===== config.mk =====
export PLATFORM = asap7
export DESIGN_NAME = event_fifo_drain_flat
export DESIGN_NICKNAME = d
export VERILOG_FILES = /design/src/rtl/event_fifo_drain_pkg.sv /design/src/rtl/event_fifo_drain_if.sv /design/src/rtl/event_fifo_drain.sv /design/src/flat_wrapper.sv
export SDC_FILE = /design/constraint.sdc
export NUM_CORES = 1
export LEC_CHECK = 0
export BUFFER_PORTS_ARGS = -buffer_cell BUFx2_ASAP7_75t_R
export CELL_PAD_IN_SITES_DETAIL_PLACEMENT = 2
export CELL_PAD_IN_SITES_GLOBAL_PLACEMENT = 2
export CORE_ASPECT_RATIO = 1.25
export CORE_UTILIZATION = 42
export CORNER = WC
export CTS_BUF_LIST = BUFx4_ASAP7_75t_R BUFx8_ASAP7_75t_R
export CTS_CLUSTER_DIAMETER = 8
export DETAILED_ROUTE_END_ITERATION = 8
export PLACE_DENSITY = 0.93
export RECOVER_POWER = 100
export SLEW_MARGIN = 10
export SYNTH_ARGS = -nofsm -noshare
export SYNTH_HDL_FRONTEND = slang
export SYNTH_SLANG_ARGS = --single-unit

===== constraint.sdc =====
# times in ps, capacitances in fF
create_clock -name clk -period 840 [get_ports clk]
set_clock_uncertainty 5 [all_clocks]
set_input_delay 84 -clock clk [delete_from_list [all_inputs] [get_ports clk]]
set_output_delay 84 -clock clk [all_outputs]
set_load 2 [all_outputs]

===== src/rtl/event_fifo_drain_pkg.sv =====
// Shared definitions for the event-monitor read-side blocks: widths, beat math
// and the drain FSM state encoding.
package ea_mon_pkg;

  localparam int unsigned EVT_W     = 72;
  localparam int unsigned OUT_W_DEF = 8;
  localparam int unsigned CNT_W_DEF = 16;

  typedef enum logic [1:0] {
    IDLE = 2'd0,
    LOAD = 2'd1,
    SEND = 2'd2
  } drain_state_e;

  // Number of ow-bit beats needed to carry a w-bit record (ceiling division).
  function automatic int unsigned beats_f(input int unsigned w, input int unsigned ow);
    return (w + ow - 1) / ow;
  endfunction

endpackage


===== src/rtl/event_fifo_drain_if.sv =====
// Narrow valid/ready beat stream carrying serialised event records.
interface event_fifo_drain_if
  import ea_mon_pkg::*;
#(
  parameter int unsigned OUT_W = OUT_W_DEF
) ();

  logic             out_valid;
  logic             out_ready;
  logic [OUT_W-1:0] out_data;
  logic             out_last;

  modport master (
    output out_valid,
    output out_data,
    output out_last,
    input  out_ready
  );

  modport slave (
    input  out_valid,
    input  out_data,
    input  out_last,
    output out_ready
  );

endinterface


===== src/rtl/event_fifo_drain.sv =====
// Pops event records from the synchronous event FIFO and serialises each one
// LSB-chunk first onto the narrow beat stream, marking the final beat.
module event_fifo_drain
  import ea_mon_pkg::*;
#(
  parameter int unsigned W     = EVT_W,
  parameter int unsigned OUT_W = OUT_W_DEF,
  parameter int unsigned CNT_W = CNT_W_DEF
) (
  input  logic               clk,
  input  logic               rst_n,
  input  logic               enable,
  input  logic               fifo_empty,
  output logic               fifo_pop,
  input  logic [W-1:0]       fifo_data,
  event_fifo_drain_if.master out_if,
  output logic               busy,
  output logic [CNT_W-1:0]   frames_sent
);

  localparam int unsigned BEATS = beats_f(W, OUT_W);
  localparam int unsigned SH_W  = BEATS * OUT_W;
  localparam int unsigned IDX_W = (BEATS > 1) ? $clog2(BEATS) : 1;
  localparam logic [IDX_W-1:0] LAST_IDX = IDX_W'(BEATS - 1);

  drain_state_e     state_q, state_d;
  logic [SH_W-1:0]  sh_q, sh_d;
  logic [IDX_W-1:0] beat_q, beat_d;
  logic [CNT_W-1:0] frames_sent_q, frames_sent_d;
  logic             out_valid_q, out_valid_d;
  logic [OUT_W-1:0] out_data_q, out_data_d;
  logic             out_last_q, out_last_d;
  logic             busy_q, busy_d;
  logic             pop_c;

  // State and registered outputs
  always_ff @(posedge clk or negedge rst_n) begin
    if (!rst_n) begin
      state_q       <= IDLE;
      sh_q          <= '0;
      beat_q        <= '0;
      frames_sent_q <= '0;
      out_valid_q   <= 1'b0;
      out_data_q    <= '0;
      out_last_q    <= 1'b0;
      busy_q        <= 1'b0;
    end else begin
      state_q       <= state_d;
      sh_q          <= sh_d;
      beat_q        <= beat_d;
      frames_sent_q <= frames_sent_d;
      out_valid_q   <= out_valid_d;
      out_data_q    <= out_data_d;
      out_last_q    <= out_last_d;
      busy_q        <= busy_d;
    end
  end

  // Next-state, shift/beat bookkeeping and pop decision
  always_comb begin
    state_d       = state_q;
    sh_d          = sh_q;
    beat_d        = beat_q;
    frames_sent_d = frames_sent_q;
    pop_c         = 1'b0;

    case (state_q)
      IDLE: begin
        pop_c = enable & ~fifo_empty;
        if (pop_c) state_d = LOAD;
      end
      LOAD: begin
        sh_d    = SH_W'(fifo_data);
        beat_d  = '0;
        state_d = SEND;
      end
      SEND: begin
        if (out_valid_q && out_if.out_ready) begin
          sh_d = sh_q >> OUT_W;
          if (beat_q == LAST_IDX) begin
            if (frames_sent_q != '1) frames_sent_d = frames_sent_q + CNT_W'(1);
            beat_d  = '0;
            // Back-to-back records: the next pop overlaps the final handshake.
            pop_c   = enable & ~fifo_empty;
            state_d = pop_c ? LOAD : IDLE;
          end else begin
            beat_d = beat_q + IDX_W'(1);
          end
        end
      end
      default: state_d = IDLE;
    endcase

    out_valid_d = (state_d == SEND);
    out_data_d  = out_valid_d ? sh_d[OUT_W-1:0] : '0;
    out_last_d  = out_valid_d && (beat_d == LAST_IDX);
    busy_d      = (state_d != IDLE);
  end

  // Pop is held off while reset is asserted so the FIFO never sees a stray read.
  assign fifo_pop         = pop_c & rst_n;
  assign out_if.out_valid = out_valid_q;
  assign out_if.out_data  = out_data_q;
  assign out_if.out_last  = out_last_q;
  assign busy             = busy_q;
  assign frames_sent      = frames_sent_q;

endmodule


===== src/flat_wrapper.sv =====
// flat-port wrapper written by rule: the top's interface ports become plain ports
module event_fifo_drain_flat import ea_mon_pkg::*;
#(
  parameter int unsigned W     = EVT_W,
  parameter int unsigned OUT_W = OUT_W_DEF,
  parameter int unsigned CNT_W = CNT_W_DEF
)
  (clk, rst_n, enable, fifo_empty, fifo_pop, fifo_data, busy, frames_sent, out_if_out_valid, out_if_out_data, out_if_out_last, out_if_out_ready);
  event_fifo_drain_if #(.OUT_W(OUT_W)) out_if_i ();
  input  logic clk;
  input  logic rst_n;
  input  logic enable;
  input  logic fifo_empty;
  output logic fifo_pop;
  input  logic [W-1:0] fifo_data;
  output logic busy;
  output logic [CNT_W-1:0] frames_sent;
  output wire logic [$bits(out_if_i.out_valid)-1:0] out_if_out_valid;
  output wire logic [$bits(out_if_i.out_data)-1:0] out_if_out_data;
  output wire logic [$bits(out_if_i.out_last)-1:0] out_if_out_last;
  input wire logic [$bits(out_if_i.out_ready)-1:0] out_if_out_ready;
  assign out_if_out_valid = out_if_i.out_valid;
  assign out_if_out_data = out_if_i.out_data;
  assign out_if_out_last = out_if_i.out_last;
  assign out_if_i.out_ready = out_if_out_ready;
  event_fifo_drain #(.W(W), .OUT_W(OUT_W), .CNT_W(CNT_W)) u_core (.clk(clk), .rst_n(rst_n), .enable(enable), .fifo_empty(fifo_empty), .fifo_pop(fifo_pop), .fifo_data(fifo_data), .out_if(out_if_i), .busy(busy), .frames_sent(frames_sent));
endmodule

After elaboration in Yosys (flattened, before gate mapping)
Index checks and enable logic that the tools add are counted.

word-level totals
  bits in latches = 0
  input port bits = 77
  memory bits (writable) = 0
  output and inout port bits = 28
  flip-flop bits (word level) = 105
  memories kept = 0
  word-level logic and storage cells = 42
  memory bits (read-only) = 0

operators by class
  equality and inequality tests = 7
  multiply operators = 0
  multiplexer cells = 14
  bitwise operators = 3
  reductions and logical operators = 7
  order comparisons = 0
  add/sub/neg operators = 2
  shift operators = 0
  div/mod/pow operators = 0

operators by type and width
  kind                   count
  $pmux 72 s2            1
  $mux 72                1
  $add 16x1->16 const B  1
  $ne 16x16->1 const B   1
  $eq 4x4->1 const B     2
  $mux 4                 2
  $mux 8                 1
  $pmux 4 s2             1
  $mux 2                 3
  $pmux 2 s3             1
  $add 4x1->4 const B    1
  $eq 2x2->1 const B     2
  $reduce_and 4->1       1
  $reduce_bool 2->1      2
  $mux 1                 3
  $and 1x1->1            2
  $eq 2x1->1 const B     1
  $logic_and 1x1->1      2
  $logic_not 2->1        1
  $ne 2x1->1 const B     1
  $pmux 1 s2             1
  $reduce_and 2->1       1
  $not 1->1              1

Longest topological paths before layout
Gate-level depths: netlist (run 1).

  word-level depth = 8
  mapped depth = 7
  mapped depth without buffers = 5

Worst setup path after synthesis (run 1)
Ideal clock, no wire load.

  path type = register to register
  start point = reg u_core.frames_sent_q[0], in the netlist u_core.frames_sent[0]
  end point = reg u_core.frames_sent_q[14], in the netlist u_core.frames_sent[14]
  buffers on the path = 1
  setup time = 38.3 ps
  data arrival time = 407.8 ps
  required time = 796.7 ps
  period minus slack after synthesis = 451.1 ps
  setup slack = 388.9 ps
  cell stages (with the launch flop) = 7
  cell sequence = DFFASRHQNx1 > OR4x1 > BUFx6f > OR3x1 > OR4x1 > OR3x1 > XNOR2x1

on the way
  word-level cells in the longest chain between the ends = 2
  elaborated cells on any way between the ends = 3
  classes of those cells = add/sub: 1; eq/ne: 1; reduce/logical: 1

ends and longest elaborated chain
  item                                                   RTL line                text
  from (decl)                                            event_fifo_drain.sv:29  logic [CNT_W-1:0] frames_sent_q, frames_sent_d;
  from (signal assigned)                                 event_fifo_drain.sv:51  frames_sent_q <= frames_sent_d;
  branches (longest 2 deep; another with $add 16x1->16)  n/a

Parallel ways; which one is timed is not known.
A chain may end at the register's enable or synchronous reset.

Worst setup path after layout (run 1)
  start point = reg u_core.out_valid_q, in the netlist u_core.out_if.out_valid
  end point = out fifo_pop

on the way
  word-level cells in the longest chain between the ends = 4

ends and longest elaborated chain
  item                    RTL line                 text
  from (decl)             event_fifo_drain.sv:30   logic out_valid_q, out_valid_d;
  from (signal assigned)  event_fifo_drain.sv:52   out_valid_q <= out_valid_d;
  $logic_and 1x1->1       event_fifo_drain.sv:78   if (out_valid_q && out_if.out_ready) begin
  $mux 1                  event_fifo_drain.sv:78
  $pmux 1 s2              event_fifo_drain.sv:67   case (state_q)
  $and 1x1->1             event_fifo_drain.sv:101  assign fifo_pop = pop_c & rst_n;
  to (decl)               flat_wrapper.sv:14       output logic fifo_pop;

Every way passes these cells.

==> results of run 1 <==
-- timing repair --
item,in CTS,in global routing
hold buffers,1,0
endpoints found under the hold margin,11,0
setup buffers,0,0
-- metal layers --
layer / vias to the layer above / share of wire
M1: 2434 / -
M7: - / 0
M4: 65 / 0.054
M3: 295 / 0.54
M2: 3721 / 0.37
M6: 0 / 0
M5: 0 / 0.034
-- Yosys cell counts --
library cell	instances
BUFx6f	1
AND3x1	3
AND5x1	2
OA21x2	8
OR5x2	1
BUFx3	2
OAI21x1	6
INVx1	96
AND2x2	68
AO32x1	8
NOR2x1	9
XNOR2x1	1
BUFx2	56
OA211x2	66
NAND2x2	1
OR5x1	1
DFFASRHQNx1	104
AO31x2	1
OR4x1	4
OR3x1	11
AO211x2	1
AO21x1	124
AOI211x1	1
XNOR2x2	11
BUFx4f	1
OR2x2	2
AOI21x1	5
OR4x2	4
NOR3x1	1
NAND2x1	72
TIEHIx1	1
-- layout make-up --
class	instances	area, µm²
Timing Repair Buffer	111	8.09
Clock inverter	6	0.525
Tap cell	118	3.44
Multi-Input combinational cell	411	40.3
Sequential cell	104	39.4
Tie cell	104	4.55
Fill cell	1424	104
Clock buffer	10	1.09
Inverter	96	4.23
-- how the worst max path moves through the flow --
stage                                                 start                                 end  slack, ps
after floorplan           u_core.frames_sent[0]$_DFFE_PN0P_  u_core.frames_sent[14]$_DFFE_PN0P_        389
after global placement                     out_if_out_ready    u_core.out_if.out_last$_DFF_PN0_        326
after detailed placement                   out_if_out_ready    u_core.out_if.out_last$_DFF_PN0_        315
after CTS                       u_core.state_q[0]$_DFF_PN0_                            fifo_pop        235
after global routing      u_core.out_if.out_valid$_DFF_PN0_                    out_if_out_valid        127
final                     u_core.out_if.out_valid$_DFF_PN0_                            fifo_pop        146
-- metrics by stage --
stage          power (mW)  instances
2_1_floorplan       0.451        775
3_3_place_gp        0.476        943
3_5_place_dp        0.483        943
4_1_cts             0.545        960
5_1_grt             0.570        960
6_report            0.549        960
-- power by group through the flow --
stage | clock [mW] | sequential, mW | combinational, mW
6_report | 0.0624 | 0.205 | 0.282
3_3_place_gp | 0 | 0.206 | 0.269
5_1_grt | 0.0658 | 0.208 | 0.296
3_5_place_dp | 0 | 0.208 | 0.275
2_1_floorplan | 0 | 0.202 | 0.249
4_1_cts | 0.0626 | 0.205 | 0.277
-- sequential cells by signal (all words and copies together), names as in the netlist --
signal	flops
u_core.sh_q	72
u_core.out_if.out_data	8
u_core.out_if.out_last	1
u_core.busy	1
u_core.state_q	1
u_core.out_if.out_valid	1
u_core.frames_sent	16
u_core.beat_q	4
-- critical path: cells and delay by family, from the launching register on --
kind / cells / cell delay (ps)
flip-flops: 1 / 96
AND/OR/NAND/NOR: 1 / 36
buffers and inverters: 2 / 248
AO/OA/AOI/OAI: 1 / 110
-- kinds of logic after synthesis --
logic type | share of synthesized area
AND/OR/NAND/NOR | 0.182
XOR/XNOR | 0.0219
buffers and inverters | 0.0986
AO/OA/AOI/OAI | 0.251
other | 0.000495
flip-flops | 0.446
==> impl_results.md, run 1 <==
- Critical path fanouts, max: 81
- Slew Limit Headroom: -0.919
- GR Util M2: 0.198
- Final hold vios: 0
- Dpl hpwl: roughly 1.5 mm
- Share of cells above drive strength 1: 0.346
- Power share of the clock group: 0.114
- Pre-CTS setup slack: approximately 310 ps
- R2r setup slk: 146 ps
- DRT M2 WL: just under 800 µm
- Placed cell area: 100 µm²
- GRT busiest layer: M3
- Post-Syn Instances: 672
- H-tree depth: 3
- Pins Over Slew Limit: between 300 and 400
- R2R cell count: 5
- Yosys reg bits: roughly 100
- Slowest cell delay on critical path: 214 ps
- Post-CTS sizing: 0
- Vias in the first global route: 6,652
- Synth top area share: 0.446
- Most frequent cells in the layout: AO21x1, BUFx2, DFFASRHQNx1, TIEHIx1, INVx1
- Die Y-Extent: approximately 18 µm
- First drt pass iteration count: 4
- HP Start: fifo_data[68]
- PwrDens: 5410 nW/µm²
- Commonest non-fill, non-tap cell in the layout: AO21x1
- Clock root buffer: BUFx4
- Vias/cell: 6.79
- Max cap viols: 0
- CP startpoint kind: register
- CTS tree: built
- Worst VDD drop: 0.00162 V
- ANT nets after route: 0
- Worst setup EP type: output port
- M3 Wirelength: about 1.2 mm
- Worst r2r dst: u_core.out_if.out_last$_DFF_PN0_
- Psw: approximately 0.2 mW
- Clk buf depth: 2
- M3 Usage GRT: 0.217
- Final instance area: 102 µm²
- Routing usage on M4: 0.0176
- ANT cells: 0
- # DRC: 0
- Max Fclk: between 1 and 1.5 GHz
- Critical-path top delay cell: BUFx2
- Drt total wl: 2.14 mm
- Via count: 6,515
- Period Utilization, post-route: 0.827
- Total number of yosys warnings: 1
- Failing checks: slew limit
- Largest net degree at the start of global routing: 82
- Most frequent CP cell: BUFx2
- Initial core utilization: 0.430
- RSZ-0062 raised after global routing: no
- Sequential fraction of the synthesis area: 0.446
- Total gr overflow: 0
- Final setup viols: 0
- Clk slew on worst S/H paths: roughly 48 ps
- Width of the die: 15.0 µm
- Internal power: ~0.35 mW
- Hold endpoint: u_core.sh_q[68]$_DFFE_PN0P_
- Hold slack: 7.81 ps
- Nets: 914
- Crit path cell chain: BUFx2 > OA21x2 > AND2x2 > BUFx2
- Synth area leaders: DFFASRHQNx1, AO21x1, OA211x2, NAND2x1, AND2x2
- Core area: 206 µm²
- Reg-to-Reg Start: u_core.state_q[0]$_DFF_PN0_
- Logic pwr share: 0.513
- Worst EP required: roughly 750 ps
- Worst EP arrival: 605 ps
- Final Core Density: 0.494
- First-pass GRT wire length: roughly 3.3 mm
- Synth cell types: 31
- IO buf count: roughly 100
- Die Footprint: approximately 270 µm²
- Sw frac: 0.366
- Routed WL per cell: 2.23 µm
- Row count: slightly below 60
- M4 wire length: about 120 µm
- Critical path type: reg -> out
- Worst-skew pair later-pin latency: between 90 and 100 ps
- GRT Total Usage: 0.0951
- Flop pwr share: 0.373
- CTS Sinks: 104
- Fin crit period: 694 ps
- Worst slew pin tran: 614 ps
- Routability cong.: roughly 0.56
- Syn_area_per_cell: 0.132 µm²
- Hold crit path type: in -> reg
- TNS Setup: 0 ps
- Post-Synthesis Cell Area: 88.4 µm²
- Iteration-0 DRC Markers: between 150 and 200
- Status: finished with violations
- Setup ws final: 146 ps
- Leak: 932 nW
- Syn-to-layout area delta: 14.9%
- Io pins: around 110
- Post-synth top area cell: DFFASRHQNx1
- Hold Crit Depth: 2
- Cts bufs inserted: 9
Note: power is estimated with default switching activity, not from simulation.
==> inputs of run 2 (changes only) <==
CORE_UTILIZATION = 35   (was 42)
PLACE_DENSITY = 0.83   (was 0.93)
clock period = 615 ps   (was 840 ps; I/O delays follow)
==> run 2 against run 1 <==
  * The flow still finishes with violations (slew limit)
  * Critical endpoint unchanged
  * Global-route usage down 1.4 points
  * First-iteration DRC count increased by 16%
  * Non-clock buffer count is 17 higher
  * Final cell count grew 2.9%
  * Wire length shrank 1.1%
  * Worst hold slack got worse by 3.9 ps
==> impl_results.md, run 2 (same netlist as run 1, synthesis figures left out) <==
- CTS Sinks: 104 (unchanged)
- Crit path cell chain: BUFx3 > AND3x1 > OA21x2 > AND2x2 > BUFx2
- Logic pwr share: 0.503 (-0.010)
- Slowest cell delay on critical path: 123 ps (-91 ps)
- Worst r2r dst: u_core.sh_q[18]$_DFFE_PN0P_
- Clk slew on worst S/H paths: 47 ps (about the same)
- Worst VDD drop: 0.00204 V (+25%)
- Setup ws final: 55.9 ps (-89.6 ps)
- PwrDens: 7220 nW/µm² (+33%)
- Largest net degree at the start of global routing: 94 (+15%)
- Iteration-0 DRC Markers: 179 (+16%)
- Worst-skew pair later-pin latency: 99 ps (about the same)
- Drt total wl: 2.12 mm (-1.1%)
- Leak: 955 nW (+2.5%)
- Pins Over Slew Limit: 162 (-52%)
- Worst setup EP type: output port
- Flop pwr share: 0.375 (+0.002)
- TNS Setup: 0 ps (unchanged)
- Fin crit period: 559 ps
- Final hold vios: 0 (unchanged)
- Critical-path top delay cell: DFFASRHQNx1
- Hold slack: 3.95 ps (-3.87 ps)
- Fillers: 1,622 (+14%)
- Max Fclk: between 1.5 and 2 GHz
- Critical path type: reg -> out
- Slew Limit Headroom: -0.500 (+0.419)
- Power share of the clock group: 0.121 (+0.007)
- Reg with most FFs: u_core.sh_q
- M3 Wirelength: 1.14 mm (-2.6%)
- ANT cells: 0 (unchanged)
- Sw frac: 0.357 (-0.00892)
- Reg-to-Reg Start: u_core.state_q[0]$_DFF_PN0_
- Die Footprint: 321 µm² (+17%)
- Via count: 6,543 (+0.43%)
- Psw: 0.267 mW (+33%)
- FF/Latch Area: 39.4 µm² (unchanged)
- Core area: 248 µm² (+21%)
- RSZ-0062 raised after global routing: no
- Worst EP arrival: 493 ps (-113 ps)
- Cts bufs inserted: 9 (unchanged)
- HP Start: fifo_data[41]
- Dpl hpwl: 1.46 mm (-2.0%)
- Post-CTS Hold Buffers: 10 (+9)
- CTS tree: built
- IO buf count: 104 (unchanged)
- Buf/Inv on CP: 2 (unchanged)
- CP top delay family: buffers and inverters
- Period Utilization, post-route: 0.909
- First-pass GRT wire length: 3.33 mm (-0.72%)
- Routed WL per cell: 2.14 µm (-3.9%)
- CP startpoint kind: register
- Status: finished with violations
- Share of cells above drive strength 1: 0.358 (+0.0122)
- Clock root buffer: BUFx4
- Vias in the first global route: 6,575 (-1.2%)
- Critical path fanouts, max: 42 (-48%)
- GRT Total Usage: 0.0811 (-0.0140)
- ANT nets after route: 0 (unchanged)
- Io pins: 105 (unchanged)
- R2R cell count: 4 (-1)
- Internal power: 0.479 mW (+38%)
- Die Y-Extent: 19.8 µm (+8.5%)
- Hold endpoint: u_core.sh_q[41]$_DFFE_PN0P_
- Final setup viols: 0 (unchanged)
- R2r setup slk: 70 ps (-76 ps)
- Most frequent cells in the layout: AO21x1, BUFx2, DFFASRHQNx1, TIEHIx1, INVx1
- Max cap viols: 0 (unchanged)
- Failing checks: slew limit
- M4 wire length: 107 µm (-7.8%)
- # DRC: 0 (unchanged)
- Clk buf depth: 2 (unchanged)
- Hold Crit Depth: 4 (+2)
- First drt pass iteration count: 4 (unchanged)
- Nets: 931 (+1.9%)
- Routability cong.: 0.529 (-4.8%)
- Width of the die: 16.2 µm (+8.3%)
- Worst slew pin tran: 480 ps (-134 ps)
- Hold crit path type: in -> reg
- DRT M2 WL: 804 µm (+2.3%)
- H-tree depth: 3 (unchanged)
- Syn-to-layout area delta: 16.9%
- Vias/cell: 6.62 (-2.4%)
- Setup bufs post-CTS: 0 (unchanged)
- Max reg flops: 72 (unchanged)
- Row count: 65 (+10%)
- Pre-CTS setup slack: 139 ps (-176 ps)
- Area taken by multi-input logic gates: 40.3 µm² (unchanged)
- Worst EP required: 549 ps (-203 ps)
- Initial core utilization: 0.356 (-0.0740)
- Total gr overflow: 0 (unchanged)
run 2: changes by cell type in the layout (fill, tap and decap cells not counted):
cell   before  now
BUFx3       0    3
INVx5       1    0
INVx2       0    1
BUFx8       1    4
INVx3       2    1
BUFx5       0    1
INVx4       4    1
BUFx2     111  124
run 2: worst reg2reg max path: cells and delay by family, from the launching register on:
family          cells  stage delay, ps
flops               1             129
compound gates      2             178
simple gates        1              34
buf+inv             1             172
run 2: layout make-up:
cell class / instances / share of cell area
multi-input combinational: 411 / 0.389
sequential: 104 / 0.381
timing repair buffer: 128 / 0.0911
tie: 104 / 0.0440
inverter: 96 / 0.0409
tap: 130 / 0.0367
clock buffer: 13 / 0.0156
clock inverter: 2 / 0.00141
run 2: power groups by stage:
stage / Sequential [mW] / Combinational, mW / Clock (mW)
final: 0.280 / 0.376 / 0.0905
after global routing: 0.285 / 0.398 / 0.0960
after CTS: 0.280 / 0.378 / 0.0917
after detailed placement: 0.284 / 0.376 / 0
after global placement: 0.283 / 0.372 / 0
after floorplan: 0.276 / 0.340 / 0
run 2: metal layers:
| metal | GRT usage | part of all wire |
|---|---|---|
| M2 | 0.173 | 0.38 |
| M3 | 0.178 | 0.54 |
| M4 | 0.0187 | 0.051 |
| M5 | 0.0221 | 0.033 |
| M6 | 0 | 0 |
| M7 | 0 | 0 |
run 2: how the worst max path moves through the flow:
stage | slack (ps) | startpoint | end | cells after the start
finish | 56 | u_core.state_q[0]$_DFF_PN0_ | fifo_pop | 5
global route | 34 | u_core.state_q[0]$_DFF_PN0_ | fifo_pop | 5
CTS | 39 | u_core.state_q[0]$_DFF_PN0_ | fifo_pop | 5
detailed placement | 139 | u_core.state_q[0]$_DFF_PN0_ | u_core.out_if.out_last$_DFF_PN0_ | 6
global placement | 151 | u_core.state_q[0]$_DFF_PN0_ | u_core.out_if.out_last$_DFF_PN0_ | 6
floorplan | 164 | u_core.frames_sent[0]$_DFFE_PN0P_ | u_core.frames_sent[14]$_DFFE_PN0P_ | 6
run 2: metrics by stage:
stage               power (mW)  instance area, µm²  utilization  cells
finish                   0.747                 103        0.417    988
global route             0.779                 103        0.417    988
CTS                      0.751                 103        0.417    984
detailed placement       0.660                 101        0.406    959
global placement         0.655                 101        0.406    959
floorplan                0.616                92.9            -    775
==> inputs of run 3 (changes only) <==
ABC_AREA = 1   (was default)
PLACE_DENSITY = 0.82   (was 0.83)
==> run 3 against run 2 <==
  * Sequential cell count did not move
  * Largest power group is now registers
  * Via count decreased by 15%
  * Sequential power decreased by 8.6%
  * Register-to-register slack lost 17 ps
  * Synthesized cell count decreased by 23%
  * Critical endpoint is now u_core.sh_q[62]$_DFFE_PN0P_
  * First-iteration DRC count rose by 24%
  * The run now ends clean
  * Wire length fell by 8.5%
  * Global-route usage rose by 0.35 points
  * Area after synthesis shrank 13%
  * Clock power decreased by 2%
==> impl_results.md, run 3 <==
- Status: finished, final reports clean
- Crit path cell chain: INVx5 > NOR2x2 > NOR2x2 > AOI21x1 > BUFx3 > NOR2x1 > AO221x1
- Pins Over Slew Limit: 0 (-100%)
- Clock root buffer: BUFx4
- Post-CTS sizing: 0
- Worst EP required: 702 ps (+154 ps)
- Largest net degree at the start of global routing: 90 (-4.3%)
- H-tree depth: 3 (unchanged)
- Slew Limit Headroom: 0.0883 (+0.588)
- Post-Synthesis Cell Area: 77.0 µm² (-13%)
- # DRC: 0 (unchanged)
- M4 wire length: 146 µm (+36%)
- Row count: 61 (-6.2%)
- Worst setup EP type: register
- CTS tree: built
- Yosys reg bits: 104 (unchanged)
- Io pins: 105 (unchanged)
- TNS Setup: 0 ps (unchanged)
- DR top layer: M5
- Synth cell types: 31 (unchanged)
- Worst slew pin tran: 292 ps (-188 ps)
- Routability cong.: 0.535 (+1.3%)
- RSZ-0062 raised after global routing: no
- Max reg flops: 72 (unchanged)
- DRT M2 WL: 642 µm (-20%)
- Total gr overflow: 0 (unchanged)
- Slowest cell delay on critical path: 150 ps (+27 ps)
- Fin crit period: 562 ps (+3.00 ps)
- Clk slew on worst S/H paths: 45 ps (-2 ps)
- Vias in the first global route: 5,685 (-14%)
- Critical path fanouts, max: 32 (-24%)
- Period Utilization, post-route: 0.914 (+0.00488)
- Synth area leaders: DFFASRHQNx1, AO221x1, NOR2x1, INVx1, NAND2x1
- Syn-to-layout area delta: 25.9%
- Dpl hpwl: 1.25 mm (-14%)
- Cts bufs inserted: 9 (unchanged)
- CP top delay family: flip-flops
- M3 Wirelength: 1.09 mm (-4.0%)
- Max Fclk: 1.78 GHz (-0.53%)
- Hold crit path type: in -> reg
- Via count: 5,539 (-15%)
- Commonest non-fill, non-tap cell in the layout: BUFx2
- CP startpoint kind: register
- PwrDens: 6160 nW/µm² (-15%)
- Hold slack: 8.01 ps (+4.07 ps)
- Die Y-Extent: 18.6 µm (-6.0%)
- Initial core utilization: 0.353 (-0.00270)
- Total number of yosys warnings: 1 (unchanged)
- Worst EP arrival: 649 ps (+157 ps)
- Fillers: 1,403 (-14%)
- Nets: 857 (-7.9%)
- Leak: 868 nW (-9.1%)
- Iteration-0 DRC Markers: 222 (+24%)
- IO buf count: 104 (unchanged)
- ANT nets after route: 0 (unchanged)
- Syn_area_per_cell: 0.149 µm² (+13%)
- FFs w/ async S/R, synth: 1.00 (unchanged)
- Sequential fraction of the synthesis area: 0.512 (+0.0661)
- Most frequent cells in the layout: BUFx2, INVx1, DFFASRHQNx1, TIEHIx1, NOR2x1
- Routed WL per cell: 2.14 µm (-0.28%)
- Drt total wl: 1.94 mm (-8.5%)
- Commonest cells in the netlist: INVx1, DFFASRHQNx1, NOR2x1
- Worst VDD drop: 0.00184 V (-9.8%)
- Share of cells above drive strength 1: 0.308 (-0.0495)
- Die Footprint: 284 µm² (-12%)
- Critical path type: reg -> reg
- ANT cells: 0 (unchanged)
- Final hold vios: 0 (unchanged)
- Worst-skew pair later-pin latency: 99 ps (about the same)
- Max cap viols: 0 (unchanged)
- Most frequent cell after synthesis: INVx1
- Buf/Inv on CP: 2 (unchanged)
- First drt pass iteration count: 4 (unchanged)
- Clk buf depth: 2 (unchanged)
- Core area: 218 µm² (-12%)
- GRT Total Usage: 0.0846 (+0.00352)
- CTS Sinks: 104 (unchanged)
- Vias/cell: 6.11 (-7.8%)
- Reg with most FFs: u_core.sh_q
- Post-Syn Instances: 516 (-23%)
- First-pass GRT wire length: 3.01 mm (-9.6%)
- Most used DFF post-synth: DFFASRHQNx1
- Post-synth top area cell: DFFASRHQNx1
- Critical-path top delay cell: DFFASRHQNx1
- Synth top area share: 0.512 (+0.0661)
- Final setup viols: 0 (unchanged)
- Most frequent CP cell: NOR2x2
- Width of the die: 15.3 µm (-5.9%)
-- run 3: cell types whose count changed after synthesis, sizes merged, moves of 11 or more --
cell / delta
INV: +25
AO221: +56
OA211: -66
XNOR2: -11
BUF: -25
NOR2: +76
NAND2: -49
AO21: -121
AND2: -57
-- run 3: logic make-up after synthesis --
logic type | after synthesis | synth area share
AO/OA/AOI/OAI | 100 | 0.173
XOR/XNOR | 9 | 0.0187
buffers and inverters | 156 | 0.114
flip-flops | 104 | 0.512
other | 1 | 0.000568
AND/OR/NAND/NOR | 146 | 0.182
-- run 3: path summary, 6_finish.rpt --
check / from / end / slack, ps / cells past startpoint
hold / removal: fifo_data[2] / u_core.sh_q[2]$_DFF_PN0_ / 8 / 4
min in group asynchronous: rst_n / u_core.out_if.out_valid$_DFF_PN0_ / 18 / 3
max in group asynchronous: rst_n / u_core.sh_q[46]$_DFFE_PN0P_ / 222 / 5
hold reg to reg: u_core.frames_sent[15]$_DFFE_PN0P_ / u_core.frames_sent[15]$_DFFE_PN0P_ / 78 / 1
setup / recovery: u_core.out_if.out_valid$_DFF_PN0_ / u_core.sh_q[62]$_DFFE_PN0P_ / 53 / 7
setup reg to reg: u_core.out_if.out_valid$_DFF_PN0_ / u_core.sh_q[62]$_DFFE_PN0P_ / 53 / 7
-- run 3: worst register-to-register path, stage by stage (launching register included) --
cell and delay [ps]:
DFFASRHQNx1 150, INVx5 33, NOR2x2 50, NOR2x2 36
AOI21x1 53, BUFx3 117, NOR2x1 55, AO221x1 57
-- run 3: repair_timing --
item | 4_1_cts | 5_1_grt
setup buffers | 0 | 0
hold endpoints to repair | 79 | 1
hold buffers | 66 | 1
-- run 3: where the power goes --
part	switching (mW)	internal [mW]	leakage, nW
combinational	0.141	0.111	615
sequential	0.0408	0.215	223
clock	0.0528	0.0363	30.1
-- run 3: final cells by class --
cell class / instances / area [µm²] / area share
Clock buffer: 13 / 1.47 / 0.0152
Timing Repair Buffer: 185 / 13.8 / 0.142
Multi-Input combinational cell: 255 / 28.5 / 0.293
Sequential cell: 104 / 39.4 / 0.407
Clock inverter: 3 / 0.306 / 0.00316
Tie cell: 104 / 4.55 / 0.0469
Inverter: 121 / 5.42 / 0.0559
Tap cell: 122 / 3.56 / 0.0367
-- run 3: per-stage QoR --
step | cells | total power [mW] | util | setup slack [ps] | area, µm²
6_report | 907 | 0.598 | 0.445 | 52.9 | 97.0
5_1_grt | 907 | 0.624 | 0.445 | 27.5 | 97.0
4_1_cts | 902 | 0.599 | 0.445 | 55.4 | 96.9
3_5_place_dp | 820 | 0.506 | 0.415 | 60.1 | 90.3
3_3_place_gp | 820 | 0.499 | 0.415 | 73.9 | 90.3
2_1_floorplan | 619 | 0.481 | - | 166 | 81.5
-- run 3: metal layers --
| layer | up-vias | track usage |
|---|---|---|
| M1 | 2079 | - |
| M2 | 3089 | 0.169 |
| M3 | 313 | 0.194 |
| M4 | 58 | 0.0223 |
| M5 | 0 | 0.0237 |
| M6 | 0 | 0 |
| M7 | - | 0 |
